## src/rtl/dispatch_unit_pq.sv

```systemverilog
// -----------------------------------------------------------------------------
// dispatch_unit_pq
//
// Purpose:
//   Single-issue dispatcher feeding NUM_Q issue queues. Each cycle it pops the
//   IFQ head, decodes it, and resolves rs/rt through an internal register
//   status table (RST). The RST forwards from the CDB and from the retiring
//   instruction. The unit allocates a destination tag from a free-tag FIFO and
//   writes a one-hot strobe to the selected issue queue. Plain jumps (j) are
//   executed here: the unit sends a one-cycle redirect to the IFQ and then
//   spends one FLUSH cycle ignoring the stale head.
//
// Optional feature (compile-time macro DISPATCH_JAL_EN):
//   When defined, jal (opcode 0x03) redirects like j. It also allocates a tag
//   for r31 and dispatches to q0 with rs = pc_4+4 and rt = 0 (both ready).
//   When undefined, opcode 0x03 is treated as a generic I-type to q0.
//
// Ports:
//   clock, reset             rising-edge clock, synchronous active-low reset
//   ifetch_*                 IFQ head (pc+4, instruction, empty flag)
//   Dispatch_ren             combinational head-consume strobe
//   Dispatch_jmp/_jmp_addr   registered redirect pulse and target
//   issueque_full            per-queue full flags
//   dispatch_*               registered queue write payload (strobe, instr,
//                            operands, tags, dest tag/valid)
//   regfile_*                async register-file read port
//   Cdb_*                    common data bus broadcast
//   Retire_*                 ROB retire (frees tag, clears RST entry)
//   free_tag_count           tags available in the free pool
// -----------------------------------------------------------------------------
module dispatch_unit_pq #(
   parameter int DATA_W = 32,
   parameter int TAG_W  = 5,
   parameter int NUM_Q  = 3
) (
   input  logic              clock,
   input  logic              reset,
   input  logic [31:0]       ifetch_pc_4,
   input  logic [31:0]       ifetch_intruction,
   input  logic              ifetch_empty,
   output logic              Dispatch_ren,
   output logic              Dispatch_jmp,
   output logic [31:0]       Dispatch_jmp_addr,
   input  logic [NUM_Q-1:0]  issueque_full,
   output logic [NUM_Q-1:0]  dispatch_en,
   output logic [31:0]       dispatch_instr,
   output logic [DATA_W-1:0] dispatch_rs_data,
   output logic [DATA_W-1:0] dispatch_rt_data,
   output logic              dispatch_rs_data_valid,
   output logic              dispatch_rt_data_valid,
   output logic [TAG_W-1:0]  dispatch_rs_tag,
   output logic [TAG_W-1:0]  dispatch_rt_tag,
   output logic [TAG_W-1:0]  dispatch_rd_tag,
   output logic              dispatch_rd_valid,
   output logic [4:0]        regfile_rs_addr,
   output logic [4:0]        regfile_rt_addr,
   input  logic [DATA_W-1:0] regfile_rs_data,
   input  logic [DATA_W-1:0] regfile_rt_data,
   input  logic              Cdb_valid,
   input  logic [TAG_W-1:0]  Cdb_rd_tag,
   input  logic [DATA_W-1:0] Cdb_data,
   input  logic              Retire_valid,
   input  logic [TAG_W-1:0]  Retire_rd_tag,
   input  logic [4:0]        Retire_rd_reg,
   input  logic [DATA_W-1:0] Retire_data,
   output logic [TAG_W:0]    free_tag_count
);

   localparam int DEPTH = 2**TAG_W;
   localparam int Q_LS  = (NUM_Q >= 2) ? 1 : 0;
   localparam int Q_MUL = (NUM_Q >= 3) ? 2 : 0;
   localparam logic [TAG_W:0] CNT_FULL = (TAG_W+1)'(DEPTH);

   localparam logic [5:0] OP_RTYPE = 6'h00;
   localparam logic [5:0] OP_J     = 6'h02;
   localparam logic [5:0] OP_BEQ   = 6'h04;
   localparam logic [5:0] OP_BNE   = 6'h05;
   localparam logic [5:0] OP_LW    = 6'h23;
   localparam logic [5:0] OP_SW    = 6'h2b;
   localparam logic [5:0] F_MULT   = 6'h18;
   localparam logic [5:0] F_MULTU  = 6'h19;
`ifdef DISPATCH_JAL_EN
   localparam logic [5:0] OP_JAL   = 6'h03;
`endif

   typedef enum logic {S_RUN, S_FLUSH} state_t;

   typedef struct packed {
      logic [DATA_W-1:0] data;
      logic              valid;
      logic [TAG_W-1:0]  tag;
   } operand_t;

   state_t state_q, state_d;

   // Register status table
   logic [31:0]      rst_busy_q;
   logic [TAG_W-1:0] rst_tag_q [32];

   // Free-tag FIFO
   logic [TAG_W-1:0] fifo_q [DEPTH];
   logic [TAG_W-1:0] head_q, tail_q;
   logic [TAG_W:0]   cnt_q, cnt_d;

   // Registered outputs
   logic [NUM_Q-1:0]  en_q;
   logic              jmp_q;
   logic [31:0]       jmp_addr_q;
   logic [31:0]       instr_q;
   operand_t          rs_q, rt_q;
   logic [TAG_W-1:0]  rd_tag_q;
   logic              rd_valid_q;

   // Decode
   logic [5:0]       opcode, funct;
   logic [4:0]       rs_reg, rt_reg, rd_reg, dest_reg;
   logic [NUM_Q-1:0] q_oh;
   logic             writes_reg, is_jump, is_jal;
   logic             has_dest, local_jump, q_ready, tag_ok, dispatch;
   logic             pop, push;
   logic [31:0]      jump_target;
   operand_t         rs_res, rt_res;

   assign opcode = ifetch_intruction[31:26];
   assign rs_reg = ifetch_intruction[25:21];
   assign rt_reg = ifetch_intruction[20:16];
   assign rd_reg = ifetch_intruction[15:11];
   assign funct  = ifetch_intruction[5:0];

   assign regfile_rs_addr = rs_reg;
   assign regfile_rt_addr = rt_reg;

   always_comb begin
      q_oh       = '0;
      q_oh[0]    = 1'b1;
      dest_reg   = rt_reg;
      writes_reg = 1'b1;
      is_jump    = 1'b0;
      is_jal     = 1'b0;
      case (opcode)
         OP_RTYPE: begin
            dest_reg = rd_reg;
            if (funct == F_MULT || funct == F_MULTU) begin
               q_oh        = '0;
               q_oh[Q_MUL] = 1'b1;
            end
         end
         OP_LW: begin
            q_oh       = '0;
            q_oh[Q_LS] = 1'b1;
         end
         OP_SW: begin
            q_oh       = '0;
            q_oh[Q_LS] = 1'b1;
            writes_reg = 1'b0;
         end
         OP_BEQ, OP_BNE: writes_reg = 1'b0;
         OP_J: begin
            q_oh       = '0;
            writes_reg = 1'b0;
            is_jump    = 1'b1;
         end
`ifdef DISPATCH_JAL_EN
         OP_JAL: begin
            dest_reg = 5'd31;
            is_jump  = 1'b1;
            is_jal   = 1'b1;
         end
`endif
         default: ;
      endcase
   end

   // Writes to r0 are discarded, so they never need a tag.
   assign has_dest    = writes_reg && (dest_reg != 5'd0);
   assign local_jump  = is_jump && !is_jal;
   assign q_ready     = local_jump || ((issueque_full & q_oh) == '0);
   // No bypass from a same-cycle retire into an empty pool: the stall is
   // driven purely by the registered count.
   assign tag_ok      = !has_dest || (cnt_q != '0);
   assign dispatch    = (state_q == S_RUN) && !ifetch_empty && q_ready && tag_ok;
   assign Dispatch_ren = dispatch;

   assign pop  = dispatch && has_dest;
   assign push = Retire_valid && (cnt_q != CNT_FULL);

   assign jump_target = {ifetch_pc_4[31:28], ifetch_intruction[25:0], 2'b00};

`ifndef DISPATCH_JAL_EN
   logic unused_pc_bits;
   assign unused_pc_bits = ^ifetch_pc_4[27:0];
`endif

   // Operand priority: r0, idle RST entry, CDB hit, retire hit, else wait on tag.
   function automatic operand_t resolve_src(
      input logic [4:0]        src,
      input logic [DATA_W-1:0] rf_data,
      input logic              busy,
      input logic [TAG_W-1:0]  tag
   );
      operand_t o;
      o.data  = '0;
      o.valid = 1'b1;
      o.tag   = '0;
      if (src != 5'd0) begin
         if (!busy)
            o.data = rf_data;
         else if (Cdb_valid && Cdb_rd_tag == tag)
            o.data = Cdb_data;
         else if (Retire_valid && Retire_rd_tag == tag)
            o.data = Retire_data;
         else begin
            o.valid = 1'b0;
            o.tag   = tag;
         end
      end
      return o;
   endfunction

   always_comb begin
      rs_res = resolve_src(rs_reg, regfile_rs_data, rst_busy_q[rs_reg], rst_tag_q[rs_reg]);
      rt_res = resolve_src(rt_reg, regfile_rt_data, rst_busy_q[rt_reg], rst_tag_q[rt_reg]);
`ifdef DISPATCH_JAL_EN
      if (is_jal) begin
         rs_res.data  = DATA_W'(ifetch_pc_4 + 32'd4);
         rs_res.valid = 1'b1;
         rs_res.tag   = '0;
         rt_res.data  = '0;
         rt_res.valid = 1'b1;
         rt_res.tag   = '0;
      end
`endif
   end

   always_comb begin
      cnt_d = cnt_q;
      if (push && !pop)
         cnt_d = cnt_q + 1'b1;
      else if (pop && !push)
         cnt_d = cnt_q - 1'b1;
   end

   // FSM: a jump spends exactly one FLUSH cycle discarding the stale head.
   always_comb begin
      state_d = state_q;
      case (state_q)
         S_RUN:   if (dispatch && is_jump) state_d = S_FLUSH;
         S_FLUSH: state_d = S_RUN;
         default: state_d = S_RUN;
      endcase
   end

   always_ff @(posedge clock) begin
      if (!reset) state_q <= S_RUN;
      else        state_q <= state_d;
   end

   always_ff @(posedge clock) begin
      if (!reset) begin
         en_q       <= '0;
         jmp_q      <= 1'b0;
         jmp_addr_q <= '0;
         instr_q    <= '0;
         rs_q       <= '0;
         rt_q       <= '0;
         rd_tag_q   <= '0;
         rd_valid_q <= 1'b0;
         rst_busy_q <= '0;
         for (int i = 0; i < 32; i++) rst_tag_q[i] <= '0;
         for (int i = 0; i < DEPTH; i++) fifo_q[i] <= TAG_W'(i);
         head_q     <= '0;
         tail_q     <= '0;
         cnt_q      <= CNT_FULL;
      end else begin
         en_q  <= '0;
         jmp_q <= dispatch && is_jump;
         if (dispatch && is_jump)
            jmp_addr_q <= jump_target;
         if (dispatch && !local_jump) begin
            en_q       <= q_oh;
            instr_q    <= ifetch_intruction;
            rs_q       <= rs_res;
            rt_q       <= rt_res;
            rd_tag_q   <= has_dest ? fifo_q[head_q] : '0;
            rd_valid_q <= has_dest;
         end

         // Retire clear is issued first so a same-cycle dispatch to the same
         // register overrides it.
         if (Retire_valid && rst_busy_q[Retire_rd_reg] &&
             rst_tag_q[Retire_rd_reg] == Retire_rd_tag)
            rst_busy_q[Retire_rd_reg] <= 1'b0;
         if (pop) begin
            rst_busy_q[dest_reg] <= 1'b1;
            rst_tag_q[dest_reg]  <= fifo_q[head_q];
            head_q               <= head_q + 1'b1;
         end

         if (push) begin
            fifo_q[tail_q] <= Retire_rd_tag;
            tail_q         <= tail_q + 1'b1;
         end
         cnt_q <= cnt_d;
      end
   end

`ifndef SYNTHESIS
   always_ff @(posedge clock) begin
      if (reset && Retire_valid && cnt_q == CNT_FULL)
         $error("dispatch_unit_pq: tag %0d returned to a full free pool, ignored", Retire_rd_tag);
   end
`endif

   assign Dispatch_jmp           = jmp_q;
   assign Dispatch_jmp_addr      = jmp_addr_q;
   assign dispatch_en            = en_q;
   assign dispatch_instr         = instr_q;
   assign dispatch_rs_data       = rs_q.data;
   assign dispatch_rs_data_valid = rs_q.valid;
   assign dispatch_rs_tag        = rs_q.tag;
   assign dispatch_rt_data       = rt_q.data;
   assign dispatch_rt_data_valid = rt_q.valid;
   assign dispatch_rt_tag        = rt_q.tag;
   assign dispatch_rd_tag        = rd_tag_q;
   assign dispatch_rd_valid      = rd_valid_q;
   assign free_tag_count         = cnt_q;

endmodule

```

## config.mk

```make
export PLATFORM = ihp-sg13g2
export DESIGN_NAME = dispatch_unit_pq
export DESIGN_NICKNAME = d
export VERILOG_FILES = /design/src/rtl/dispatch_unit_pq.sv
export SDC_FILE = /design/constraint.sdc
export NUM_CORES = 1
export LEC_CHECK = 0
export ABC_AREA = 1
export BUFFER_PORTS_ARGS = -buffer_cell sg13g2_buf_2
export CAP_MARGIN = 15
export CORE_MARGIN = 25
export CORE_UTILIZATION = 45
export DETAILED_ROUTE_END_ITERATION = 8
export HOLD_SLACK_MARGIN = 0.05
export PLACE_DENSITY = 0.73
export SKIP_CTS_REPAIR_TIMING = 1
export SLEW_MARGIN = 30
export SYNTH_ARGS = -nofsm -noshare
export SYNTH_HDL_FRONTEND = slang
export SYNTH_SLANG_ARGS = --single-unit
export TNS_END_PERCENT = 5
```

## constraint.sdc

```tcl
create_clock -name clock -period 1.7 [get_ports clock]
set_clock_uncertainty 0.15 [all_clocks]
set_input_delay 0.17 -clock clock [delete_from_list [all_inputs] [get_ports clock]]
set_output_delay 0.17 -clock clock [all_outputs]
set_load 0.005 [all_outputs]
```

; ---- Yosys cells after proc, flatten, opt, wreduce, memory -nomap -nowiden
; Memories as Yosys holds them, arrays and structs flattened. A register that Yosys moved wholly into a read port is not among the register bits.
; Cells that the tools add are included.
[totals]
word_cells = 137
reg_bits = 197
in_bits = 215
ramBits = 320
output_inout_bits = 167
n_memories = 2
[classes]
n_bitwise = 5
magnitude_cmp = 6
addsub = 4
eq_ne = 13
n_mux = 52
reduce_logical = 38
[memory_table]
columns = memory, depth, width, read_ports, rd_clocked_by_memory_dff, write_ports, line
row1 = fifo_q, 32, 5, 1, 1, 32, 101  ; logic [TAG_W-1:0] fifo_q [DEPTH];
row2 = rst_tag_q, 32, 5, 3, 0, 32, 98  ; logic [TAG_W-1:0] rst_tag_q [32];
[ops]
columns = cell, n
row1 = 32-bit 2-to-1 mux, 9
row2 = 38-bit 2-to-1 mux, 2
row3 = 6-bit 2-to-1 mux, 8
row4 = 5-bit 2-to-1 mux, 8
row5 = 32-bit bitwise AND, 1
row6 = 32-bit inverter, 1
row7 = 32-bit bitwise OR, 1
row8 = 5-bit equality test, 5
row9 = "5-bit by 6-bit less-than comparator with 1-bit output, second input constant", 4
row10 = 1-bit logical AND, 18
row11 = 1-bit 2-to-1 mux, 17
row12 = 1-bit binary-select mux with 5-bit select, 3
row13 = 5-bit nonzero test, 3
row14 = "6-bit by 3-bit equality test with 1-bit output, second input constant", 2
row15 = "6-bit by 5-bit equality test with 1-bit output, second input constant", 2
row16 = "6-bit equality test, second input constant", 2
row17 = "5-bit by 1-bit adder with 5-bit output, second input constant", 2
row18 = 1-bit demux with 5-bit select, 2
row19 = "5-bit by 1-bit >= comparator with 1-bit output, second input constant", 2
row20 = 5-bit OR reduction, 2
row21 = 3-bit one-hot mux with 3 select lines, 1
row22 = "6-bit by 1-bit adder with 6-bit output, second input constant", 1
row23 = "6-bit by 2-bit equality test with 1-bit output, second input constant", 1
row24 = 6-bit zero test, 1
row25 = other kinds (14), 20

; ---- Longest topological paths before layout
; Gate-level depths: netlist of the first run.
[logic_depth]
ltp_word = 15
mapped_depth = 22
ltp_nobuf = 20

; ---- Least setup slack after synthesis of the first run
; OpenSTA, ideal clock, no wires.
[synth_path]
path_kind = in2reg
startpoint = input port ifetch_intruction[23]
endpoint = register rs_q, in the netlist dispatch_rs_data[30]
n_path_buf = 6
arrival_time_ps = 1560
cell_stages = 20
setup_time_ps = 127
path_slack_ps = -137
required_time_ps = 1423
path_cell_list = buf_8 > inv_8 > nor2_1 > buf_4 > buf_16 > buf_8 > a22oi_1 > a21o_1 > nand3_1 > nand2_1 > xnor2_1 > nor3_1 > nand2_2 > buf_8 > buf_8 > nor2b_1 > nor2_1 > nand2_1 > nand2_1 > a21oi_1
[synth_via]
elab_chain_cells = 7
elab_cells_between_ends = 12
cone_classes = 2 x eq/ne / 6 x mux / 3 x reduce/logical / 1 x memory
[synth_rtl]
columns = item, line
row1 = "start, declared", 39  ; input logic [31:0] ifetch_intruction,
row2 = memory 32 x 5 bit, --
row3 = 5-bit equality test, 210  ; else if (Retire_valid && Retire_rd_tag == tag)
row4 = 1-bit logical AND, 210
row5 = 32-bit 2-to-1 mux, 210
row6 = 32-bit 2-to-1 mux, 208  ; else if (Cdb_valid && Cdb_rd_tag == tag)
row7 = 32-bit 2-to-1 mux, 206  ; if (!busy)
row8 = 38-bit 2-to-1 mux (*), 205  ; if (src != 5'd0) begin
row9 = "end signal, assigned", 282  ; rs_q <= rs_res;
row10 = "end, declared", 110  ; operand_t rs_q, rt_q;
; Every way passes the cells marked *; elsewhere a longest branch is shown, timed or not. The select of a mux whose other input is x is not followed.
; A chain may end at the register's enable or synchronous reset.

; ---- Worst setup path after layout of the first run
[layout_path]
startpoint = input port ifetch_intruction[23]
endpoint = register rs_q, in the netlist dispatch_rs_data[12]
; The elaborated chain is that of the path after synthesis.

==> results of run 1 <==
## cells by family (layout without fill, tap and decap cells)
kind of cell	count (synthesis)	in the layout
compound gates	1333	1333
xor+xnor	21	21
buf+inv	830	2215
flops	517	517
mux	3	3
other cells	2	519
simple gates	1240	1240
## per-layer routing
| metal | vias to the layer above | GRT usage (%) | routed length (um) |
|---|---|---|---|
| Metal5 | - | 0.0276 | 739 |
| Metal4 | 89 | 1.30 | 22500 |
| Metal3 | 2621 | 20.2 | 72000 |
| Metal2 | 16527 | 32.3 | 84100 |
| Metal1 | 16867 | - | - |
## state kept, by name (all words and copies together), names as in the netlist, 6 cells and up, named ones only
signal	count
Dispatch_jmp_addr	30
dispatch_instr	32
dispatch_rs_data	32
dispatch_rt_data	32
fifo_q	160
free_tag_count	6
rst_busy_q	32
rst_tag_q	155
## worst max-delay path: stages
cell      delay (ns)
buf_2           0.13
buf_2           0.17
buf_2           0.15
buf_1           0.15
a21oi_1         0.11
o21ai_1         0.06
nand2_1         0.08
nand3_1         0.05
nand2b_1        0.14
nand2_2         0.13
xnor2_1         0.14
nor3_2          0.11
nand2_2         0.11
buf_2           0.11
buf_8           0.09
buf_8           0.09
nor2b_1         0.10
nor2_1          0.08
nand2_1         0.05
nand2_1         0.07
a21oi_1         0.06
## per-stage QoR
stage | setup WS (ns) | util (%) | instance area (sq um)
after floorplan | -0.0931 | - | 58900
after global placement | -0.703 | 57.2 | 69400
after detailed placement | -0.860 | 57.2 | 69400
after CTS | -0.523 | 60.9 | 73900
after global routing | -0.665 | 64.2 | 77900
final | -0.597 | 64.2 | 77900
## worst max-delay path by stage
| stage | from | to | slack (ns) |
|---|---|---|---|
| CTS | rst_tag_q[27][1] | dispatch_rs_data[17] | -0.52 |
| global placement | ifetch_intruction[23] | dispatch_rs_data[8] | -0.70 |
| floorplan | ifetch_intruction[29] | dispatch_rs_tag[2] | -0.09 |
| detailed placement | ifetch_intruction[16] | dispatch_rt_data[29] | -0.86 |
| global route | rst_tag_q[25][1] | dispatch_rt_data[10] | -0.67 |
| finish | ifetch_intruction[23] | dispatch_rs_data[12] | -0.60 |
## Yosys cell counts
cell / number
tielo: 1
a21oi_1: 514
a221oi_1: 24
nor3_1: 68
a21o_1: 38
inv_2: 18
buf_8: 41
buf_4: 58
inv_4: 5
a21oi_2: 1
nand2b_2: 3
dlygate4sd2_1: 1
o21ai_1: 526
and3_1: 2
nor4_1: 14
xnor2_1: 19
nand4_1: 12
nor3_2: 1
nor2_2: 58
nand3b_1: 3
a22oi_1: 230
buf_16: 1
nor2b_2: 5
nand2b_1: 17
nor2b_1: 38
dfrbpq_1: 517
tiehi: 1
buf_1: 132
nor2_1: 135
and2_1: 13
or2_1: 1
nand3_1: 174
mux2_1: 3
nand2_1: 641
inv_1: 499
xor2_1: 2
nand2_2: 55
inv_8: 1
buf_2: 74
## power by group through the flow
stage                     registers [W]  clock network (W)  logic (W)
after floorplan                  0.0170                  0    0.00218
after global placement           0.0170                  0    0.00442
after detailed placement         0.0170                  0    0.00448
after CTS                        0.0169             0.0123    0.00453
after global routing             0.0169             0.0128    0.00550
final                            0.0169             0.0124    0.00517
## final cells by class
type | instances | area, sq um | area share, %
flip-flops and latches | 517 | 25300 | 32.5
multi-input cells | 2597 | 24100 | 30.9
repair buffers | 1594 | 17300 | 22.3
clock buffers | 98 | 4420 | 5.68
tie cells | 519 | 3770 | 4.84
inverters | 523 | 2960 | 3.80
==> results by group, run 1 <==
Status
  • Status: finished with violations
  • Failing checks: max-fanout violations, negative setup slack

STA
  • Worst hold slack: 0.00603 ns
  • Minimum clock period: 2.30 ns
  • RSZ-0062 raised after global routing: true
  • Post-route setup slack: -0.597 ns
  • Max Fclk: 0.435 GHz
  • Hold Fails Final Rpt: 0
  • Setup TNS: -105.38 ns
  • Slew margin rel.: 87.9%
  • Max-fanout violation count: 1
  • Measured slew at the worst slew-check pin: 0.302 ns
  • Crit share post-route: 135%
  • Final setup fails: 359
  • Max Slew Vio Count: 0

Cells and area
  • Layout cell share with drive strength beyond 1: 19.6%
  • Fin nets: 6,049
  • Most frequent cells in the layout: buf_1 (717), nand2_1 (599), o21ai_1 (526)
  • Fill count: 5,968
  • Commonest non-fill, non-tap cell in the layout: buf_1
  • Syn-to-layout area delta: 41.5%
  • Non-filler cells, final: 5,848
  • Antenna diode count: 0

Drt
  • DR vias/cell: 6.17
  • Initial DRC Count: 3,727
  • Routed WL: 179,000 um
  • First-pass iteration count of the detailed router: 5
  • Residual DRC: 0
  • Vias: 36,104
  • Routed WL per cell: 30.7 um
  • Detail Route Antenna Nets: 0

Place
  • DP Wirelength: 135,000 um
  • GPL Wtd Cong: 0.587
  • Placed Instances: 5,580
  • # port buffers: 351

Worst setup path
  • Worst r2r path cells: 19
  • CP Data Required Time: 1.78 ns
  • Critical path class: primary input to flip-flop
  • Critical path startpoint category: primary input
  • Arrival @ worst endpoint: 2.37 ns
  • CP endpoint kind: flip-flop
  • Worst reg2reg path startpoint: rst_tag_q[19][0]
  • R2R Path End: dispatch_rs_data[12]
  • CP Max Fanout: 8
  • R2R setup slack: -0.56 ns

Floorplan
  • Tap Cells: 0
  • Initial core utilization: 45.4%
  • IO Count: 382
  • Core footprint: 121,000 sq um
  • Cell Rows: 92
  • Die Y: 400 um
  • Chip width: 400 um
  • Die area: 160,000 sq um

Clock network
  • Root cell of the clock tree: buf_16
  • Clk sinks: 517
  • Max Root-Sink Buffers: 3
  • Later-pin clock latency in the skew report: 0.36 ns
  • CTS buffer count: 82
  • Clk slew on worst S/H paths: 0.03 ns
  • CTS H-Tree Depth: 4
  • CTS tree: built

Power and ir drop
  • VDD IR-drop max: 19.2 mV
  • Total power: 0.0344 W
  • Combinational Power Share: 15.0%
  • Sw Pwr: 0.00719 W
  • Clock group share of total power: 35.9%
  • Sw Share: 20.9%
  • Pleak: 3320 nW
  • Sequential share of power: 49.1%
  • Power Internal: 0.0273 W
  • Power density cells: 442 nW/um^2

Logic synthesis
  • Cells after Synth: 3,946
  • Top cell type's share of synthesized area: 46.0%
  • XOR/XNOR share of the synthesized area: 0.554%
  • Compound-gate portion of the synthesized area: 23.2%
  • Seq/Total Area, Yosys: 46.0%
  • Mux contribution to synthesized area: 0.0989%
  • Dominant cells by area after synthesis: dfrbpq_1 (46%), o21ai_1 (8.7%), a21oi_1 (8.5%)
  • Post-synthesis cell type count: 39
  • Synthesized cell area: 55,100 sq um
  • Area leader, netlist: dfrbpq_1
  • Simple-Gate Fraction of Synth Area: 18.4%
  • Largest family of logic cells by synthesized area: compound AO/OA/AOI/OAI gates
  • Synthesis-stage register bit count: 517
  • Syn avg cell area: 14.0 sq um
  • Number of synthesis warnings: 1

Worst hold path
  • Hold Path Sink: dispatch_rt_data[29]
  • Hold Path Class: primary input to flip-flop
  • Hold path start: Retire_data[29]
  • Hold-critical path depth: 5

Global routing
  • Vias in the first global route: 32,467
  • Total global-route track usage: 13.1%
  • Initial antenna violation count: 0
  • Pin count of the biggest net entering global routing: 17
  • Total congestion overflow: 0
  • First-pass GRT wire length: 243,000 um

Job
  • Maxcap violations: 0
(Power assumes the default switching activity.)
==> run 2, diff against run 1 <==
==> constraint.sdc (replaced) <==
create_clock -name clock -period 1.85 [get_ports clock]
set_clock_uncertainty 0.15 [all_clocks]
set_input_delay 0.185 -clock clock [delete_from_list [all_inputs] [get_ports clock]]
set_output_delay 0.185 -clock clock [all_outputs]
set_load 0.005 [all_outputs]
==> run 2 against run 1 <==
  * Setup slack better by 0.26 ns
  * Hold slack better by 0.093 ns
  * Critical path type unchanged
  * Largest cell class unchanged
  * Clock power down 8%
  * Critical endpoint is now dispatch_rt_data[11]
  * The flow still finishes with violations (max-fanout violations, negative setup slack)
  * Die area unchanged
==> results by group, run 2 (same netlist as run 1, synthesis figures left out) <==
Power and ir drop
  • Sw Pwr: 0.00665 W
  • VDD IR-drop max: 17.4 mV
  • Power density cells: 412 nW/um^2
  • Clock group share of total power: 36.1%
  • Pleak: 3360 nW
  • Total power: 0.0317 W
  • Combinational Power Share: 14.9%
  • Power Internal: 0.0250 W
  • Sequential share of power: 49.0%
  • Sw Share: 21.0%

Drt
  • Detail Route Antenna Nets: 0
  • Routed WL: 181,000 um
  • Routed WL per cell: 31.5 um
  • First-pass iteration count of the detailed router: 5
  • DR vias/cell: 6.28
  • Initial DRC Count: 3,937
  • Vias: 36,094
  • Residual DRC: 0

Floorplan
  • Cell Rows: 92
  • Die Y: 400 um
  • Initial core utilization: 45.4%
  • IO Count: 382
  • Tap Cells: 0
  • Chip width: 400 um
  • Die area: 160,000 sq um
  • Core footprint: 121,000 sq um

Worst setup path
  • Worst reg2reg path startpoint: rst_tag_q[13][1]
  • CP Max Fanout: 8
  • R2R setup slack: -0.28 ns
  • Critical path startpoint category: primary input
  • CP Data Required Time: 1.92 ns
  • Critical path class: primary input to flip-flop
  • Worst r2r path cells: 19
  • R2R Path End: dispatch_rt_data[8]
  • CP endpoint kind: flip-flop
  • Arrival @ worst endpoint: 2.26 ns

STA
  • Final setup fails: 321
  • Measured slew at the worst slew-check pin: 0.316 ns
  • Max Fclk: 0.456 GHz
  • Hold Fails Final Rpt: 0
  • RSZ-0062 raised after global routing: true
  • Crit share post-route: 118%
  • Max Slew Vio Count: 0
  • Max-fanout violation count: 1
  • Minimum clock period: 2.19 ns
  • Post-route setup slack: -0.342 ns
  • Worst hold slack: 0.0992 ns
  • Slew margin rel.: 87.4%

Cells and area
  • Final Cell Area: 76,900 sq um
  • Fin nets: 5,950
  • Syn-to-layout area delta: 39.7%
  • Antenna diode count: 0
  • Core Util, Final: 63.4%
  • Commonest non-fill, non-tap cell in the layout: buf_1
  • Layout cell share with drive strength beyond 1: 19.3%
  • Max reg flops: 160
  • Largest register by flop count: fifo_q
  • Biggest regs: fifo_q (160), rst_tag_q (155)
  • Most frequent cells in the layout: buf_1 (632), nand2_1 (612), o21ai_1 (526)
  • Fill count: 6,015

Job
  • Maxcap violations: 0

Global routing
  • Total congestion overflow: 0
  • Pin count of the biggest net entering global routing: 17
  • Vias in the first global route: 32,407
  • Initial antenna violation count: 0
  • First-pass GRT wire length: 243,000 um
  • Total global-route track usage: 13.2%

Status
  • Failing checks: max-fanout violations, negative setup slack
  • Status: finished with violations

Clock network
  • Later-pin clock latency in the skew report: 0.35 ns
  • CTS buffer count: 82
  • CTS H-Tree Depth: 4
  • Root cell of the clock tree: buf_16
  • Clk sinks: 517
  • CTS tree: built
  • Clk slew on worst S/H paths: 0.03 ns
  • Max Root-Sink Buffers: 3

Worst hold path
  • Hold-critical path depth: 4
  • Hold Path Class: primary input to flip-flop
  • Hold path start: reset

Place
  • Placed inst area: 68,600 sq um
  • # port buffers: 351
  • DP Wirelength: 136,000 um
  • GPL Wtd Cong: 0.614
-- run 2: worst max-delay path, stage by stage --
cell and delay, ns:
buf_2 0.07, inv_1 0.03, dlygate4sd3_1 0.37, nand3_1 0.08, nor2_1 0.10, nand2_2 0.12
nand2_2 0.06, nor2_1 0.05, nor2_2 0.08, buf_1 0.09, nand2_2 0.06, nor2_2 0.23
inv_2 0.12, nor2_2 0.07, inv_2 0.06, buf_8 0.10, buf_1 0.09, a21oi_1 0.13
nand2_1 0.09, a21oi_1 0.07
-- run 2: per-layer routing --
metal / global-route usage, % / wire (um)
Metal2: 31.9 / 83500
Metal3: 20.4 / 73300
Metal4: 1.54 / 23400
Metal5: 0.104 / 954
-- run 2: cell type report --
type | count | area, sq um | area share [%]
sequential | 517 | 25300 | 32.9
multi-input combinational | 2597 | 24000 | 31.2
timing repair buffer | 1495 | 16400 | 21.3
clock buffer | 98 | 4420 | 5.75
tie | 519 | 3770 | 4.90
inverter | 523 | 2960 | 3.85
-- run 2: how the worst max path moves through the flow --
stage	start	to	slack, ns	cells after the start
5_1_grt	ifetch_intruction[5]	dispatch_rt_data[30]	-0.41	20
2_1_floorplan	ifetch_intruction[23]	dispatch_rs_data[30]	0.02	20
3_5_place_dp	ifetch_intruction[23]	dispatch_rs_data[9]	-0.73	21
6_report	ifetch_intruction[5]	dispatch_rt_data[11]	-0.34	20
4_1_cts	rst_tag_q[30][1]	dispatch_rt_data[30]	-0.32	19
3_3_place_gp	ifetch_intruction[18]	dispatch_rt_data[30]	-0.63	21
-- run 2: metrics by stage --
| stage | instances | setup WS [ns] | setup TNS (ns) |
|---|---|---|---|
| 2_1_floorplan | 4463 | 0.0226 | 0 |
| 3_3_place_gp | 5473 | -0.626 | -104.47 |
| 3_5_place_dp | 5474 | -0.734 | -123.43 |
| 4_1_cts | 5572 | -0.325 | -31.39 |
| 5_1_grt | 5749 | -0.411 | -86.30 |
| 6_report | 5749 | -0.342 | -50.39 |
-- run 2: power groups by stage --
stage	combinational, W	sequential (W)	clock, W
floorplan	0.00200	0.0156	0
global placement	0.00413	0.0156	0
detailed placement	0.00419	0.0156	0
CTS	0.00421	0.0155	0.0114
global route	0.00503	0.0156	0.0118
finish	0.00471	0.0155	0.0114
==> run 3, diff against run 2 <==
--- a/config.mk
+++ b/config.mk
@@ -8,6 +8,7 @@
 export ABC_AREA = 1
 export BUFFER_PORTS_ARGS = -buffer_cell sg13g2_buf_2
 export CAP_MARGIN = 15
+export CORE_ASPECT_RATIO = 2
 export CORE_MARGIN = 25
 export CORE_UTILIZATION = 45
 export DETAILED_ROUTE_END_ITERATION = 8
==> run 3 against run 2 <==
  * The flow still finishes with violations (max-fanout violations, negative setup slack)
  * Via count is 1.9% higher
  * Non-clock buffer count is 85 higher
  * Clock power hardly changed
  * Core utilization is 1.1 points higher
  * Largest cell class unchanged
==> results by group, run 3 (same netlist as run 1, synthesis figures left out) <==
Status
  • Status: finished with violations
  • Failing checks: max-fanout violations, negative setup slack

Floorplan
  • Tap Cells: 0
  • IO Count: 382
  • Cell Rows: 130
  • Die area: 162,000 sq um
  • Core footprint: 121,000 sq um
  • Initial core utilization: 45.4%
  • Chip width: 297 um
  • Die Y: 545 um

STA
  • Max Slew Vio Count: 0
  • Slew margin rel.: 85.4%
  • Post-route setup slack: -0.396 ns
  • Max-fanout violation count: 1
  • Worst hold slack: 0.0947 ns
  • Final setup fails: 322
  • Minimum clock period: 2.25 ns
  • RSZ-0062 raised after global routing: true
  • Measured slew at the worst slew-check pin: 0.366 ns
  • Hold Fails Final Rpt: 0
  • Crit share post-route: 121%
  • Max Fclk: 0.445 GHz

Global routing
  • Grt Metal4 use: 5.79%
  • GR Metal2 Demand/Resource: 37.5%
  • Pin count of the biggest net entering global routing: 17
  • Metal3 GRT Util: 16.5%
  • Total global-route track usage: 14.2%
  • Initial antenna violation count: 2
  • Total congestion overflow: 0
  • Gr busiest metal: Metal2
  • First-pass GRT wire length: 255,000 um
  • Vias in the first global route: 31,667

Worst hold path
  • Hold Path Class: primary input to flip-flop

Clock network
  • Root cell of the clock tree: buf_16
  • Clk sinks: 517
  • CTS buffer count: 82
  • CTS H-Tree Depth: 4
  • Clk slew on worst S/H paths: 0.03 ns
  • CTS tree: built
  • Max Root-Sink Buffers: 3
  • Later-pin clock latency in the skew report: 0.34 ns

Place
  • Placed inst area: 69,900 sq um
  • DP Wirelength: 151,000 um
  • GPL Wtd Cong: 0.708
  • # port buffers: 351
  • Placed Instances: 5,563

Drt
  • Vias: 36,768
  • Detail Route Antenna Nets: 0
  • Routed WL per cell: 32.9 um
  • Routed WL: 192,000 um
  • DR vias/cell: 6.30
  • Residual DRC: 0
  • Initial DRC Count: 4,217
  • First-pass iteration count of the detailed router: 5

Power and ir drop
  • Power Internal: 0.0250 W
  • Combinational Power Share: 14.8%
  • Pleak: 3290 nW
  • Total power: 0.0316 W
  • Clock group share of total power: 36.1%
  • Sequential share of power: 49.1%
  • Sw Pwr: 0.00661 W
  • Sw Share: 20.9%
  • VDD IR-drop max: 70.3 mV
  • Power density cells: 405 nW/um^2

Job
  • Maxcap violations: 0

Cells and area
  • Antenna diode count: 0
  • Syn-to-layout area delta: 42.0%
  • Commonest non-fill, non-tap cell in the layout: buf_1
  • Non-filler cells, final: 5,834
  • Max reg flops: 160
  • Most frequent cells in the layout: buf_1 (669), nand2_1 (585), o21ai_1 (526)
  • Final Cell Area: 78,200 sq um
  • Biggest regs: fifo_q (160), rst_tag_q (155)
  • Fill count: 6,037
  • Layout cell share with drive strength beyond 1: 20.0%
  • Fin nets: 6,035
  • Largest register by flop count: fifo_q

Worst setup path
  • CP endpoint kind: flip-flop
  • Critical path class: primary input to flip-flop
  • CP Max Fanout: 8
  • Slowest cell on crit path: nor3_1
  • Worst-path cell chain: buf_2 -> inv_2 -> nor2_2 -> buf_8 -> buf_1 -> a22oi_1 -> a21oi_1 -> nor3_1 -> o21ai_1 -> nand2_2 -> buf_1 -> xnor2_1 -> nand3_1 -> nor2_2 -> buf_8 -> buf_8 -> nand3_1 -> nand2_1 -> nand2_2 -> a21oi_2
  • Family with the most delay on the worst path: simple AND/OR/NAND/NOR gates
  • Arrival @ worst endpoint: 2.30 ns
  • Cell mode on critical path: buf_8
  • Slowest stage delay, CP: 0.19 ns
  • CP Data Required Time: 1.91 ns
  • Bufs and invs on worst path: 7
  • Critical path startpoint category: primary input
[run 3: worst paths after layout]
kind / start / end / slack [ns] / cells after the start
hold / removal: ifetch_intruction[30] / dispatch_en[1] / 0.09 / 7
setup / recovery: ifetch_intruction[16] / dispatch_rt_data[12] / -0.40 / 20
hold reg to reg: Dispatch_jmp_addr[29] / Dispatch_jmp_addr[29] / 0.14 / 2
setup reg to reg: rst_tag_q[26][3] / dispatch_rt_data[12] / -0.39 / 17
[run 3: metrics by stage]
stage / setup TNS [ns] / util (%) / setup WS, ns
4_1_cts: -61.74 / 61.3 / -0.433
2_1_floorplan: 0 / - / 0.0226
5_1_grt: -78.16 / 64.5 / -0.498
6_report: -56.58 / 64.5 / -0.396
3_5_place_dp: -145.48 / 57.6 / -0.748
3_3_place_gp: -121.57 / 57.6 / -0.675
[run 3: power groups by stage]
| stage | clock (W) | sequential, W | combinational (W) |
|---|---|---|---|
| floorplan | 0 | 0.0156 | 0.00200 |
| global route | 0.0118 | 0.0155 | 0.00502 |
| detailed placement | 0 | 0.0156 | 0.00420 |
| finish | 0.0114 | 0.0155 | 0.00469 |
| CTS | 0.0114 | 0.0155 | 0.00423 |
| global placement | 0 | 0.0156 | 0.00415 |
[run 3: per-layer routing]
layer,routed length [um],vias up
Metal3,63200,3065
Metal4,37100,107
Metal5,329,-
Metal2,91200,16757
Metal1,-,16839
[run 3: tightest hold or removal path, cell delays in order]
cell     delay (ns)
buf_2          0.06
inv_1          0.04
nand2_2        0.04
nor2_1         0.05
inv_1          0.05
buf_1          0.07
nor3_1         0.03
[run 3: final cells by class]
cell class	instances	area (sq um)	area share [%]
Sequential cell	517	25400	32.4
Timing Repair Buffer	1580	17800	22.8
Multi-Input combinational cell	2597	23900	30.6
Inverter	523	2950	3.78
Tie cell	519	3770	4.82
Clock buffer	98	4420	5.66
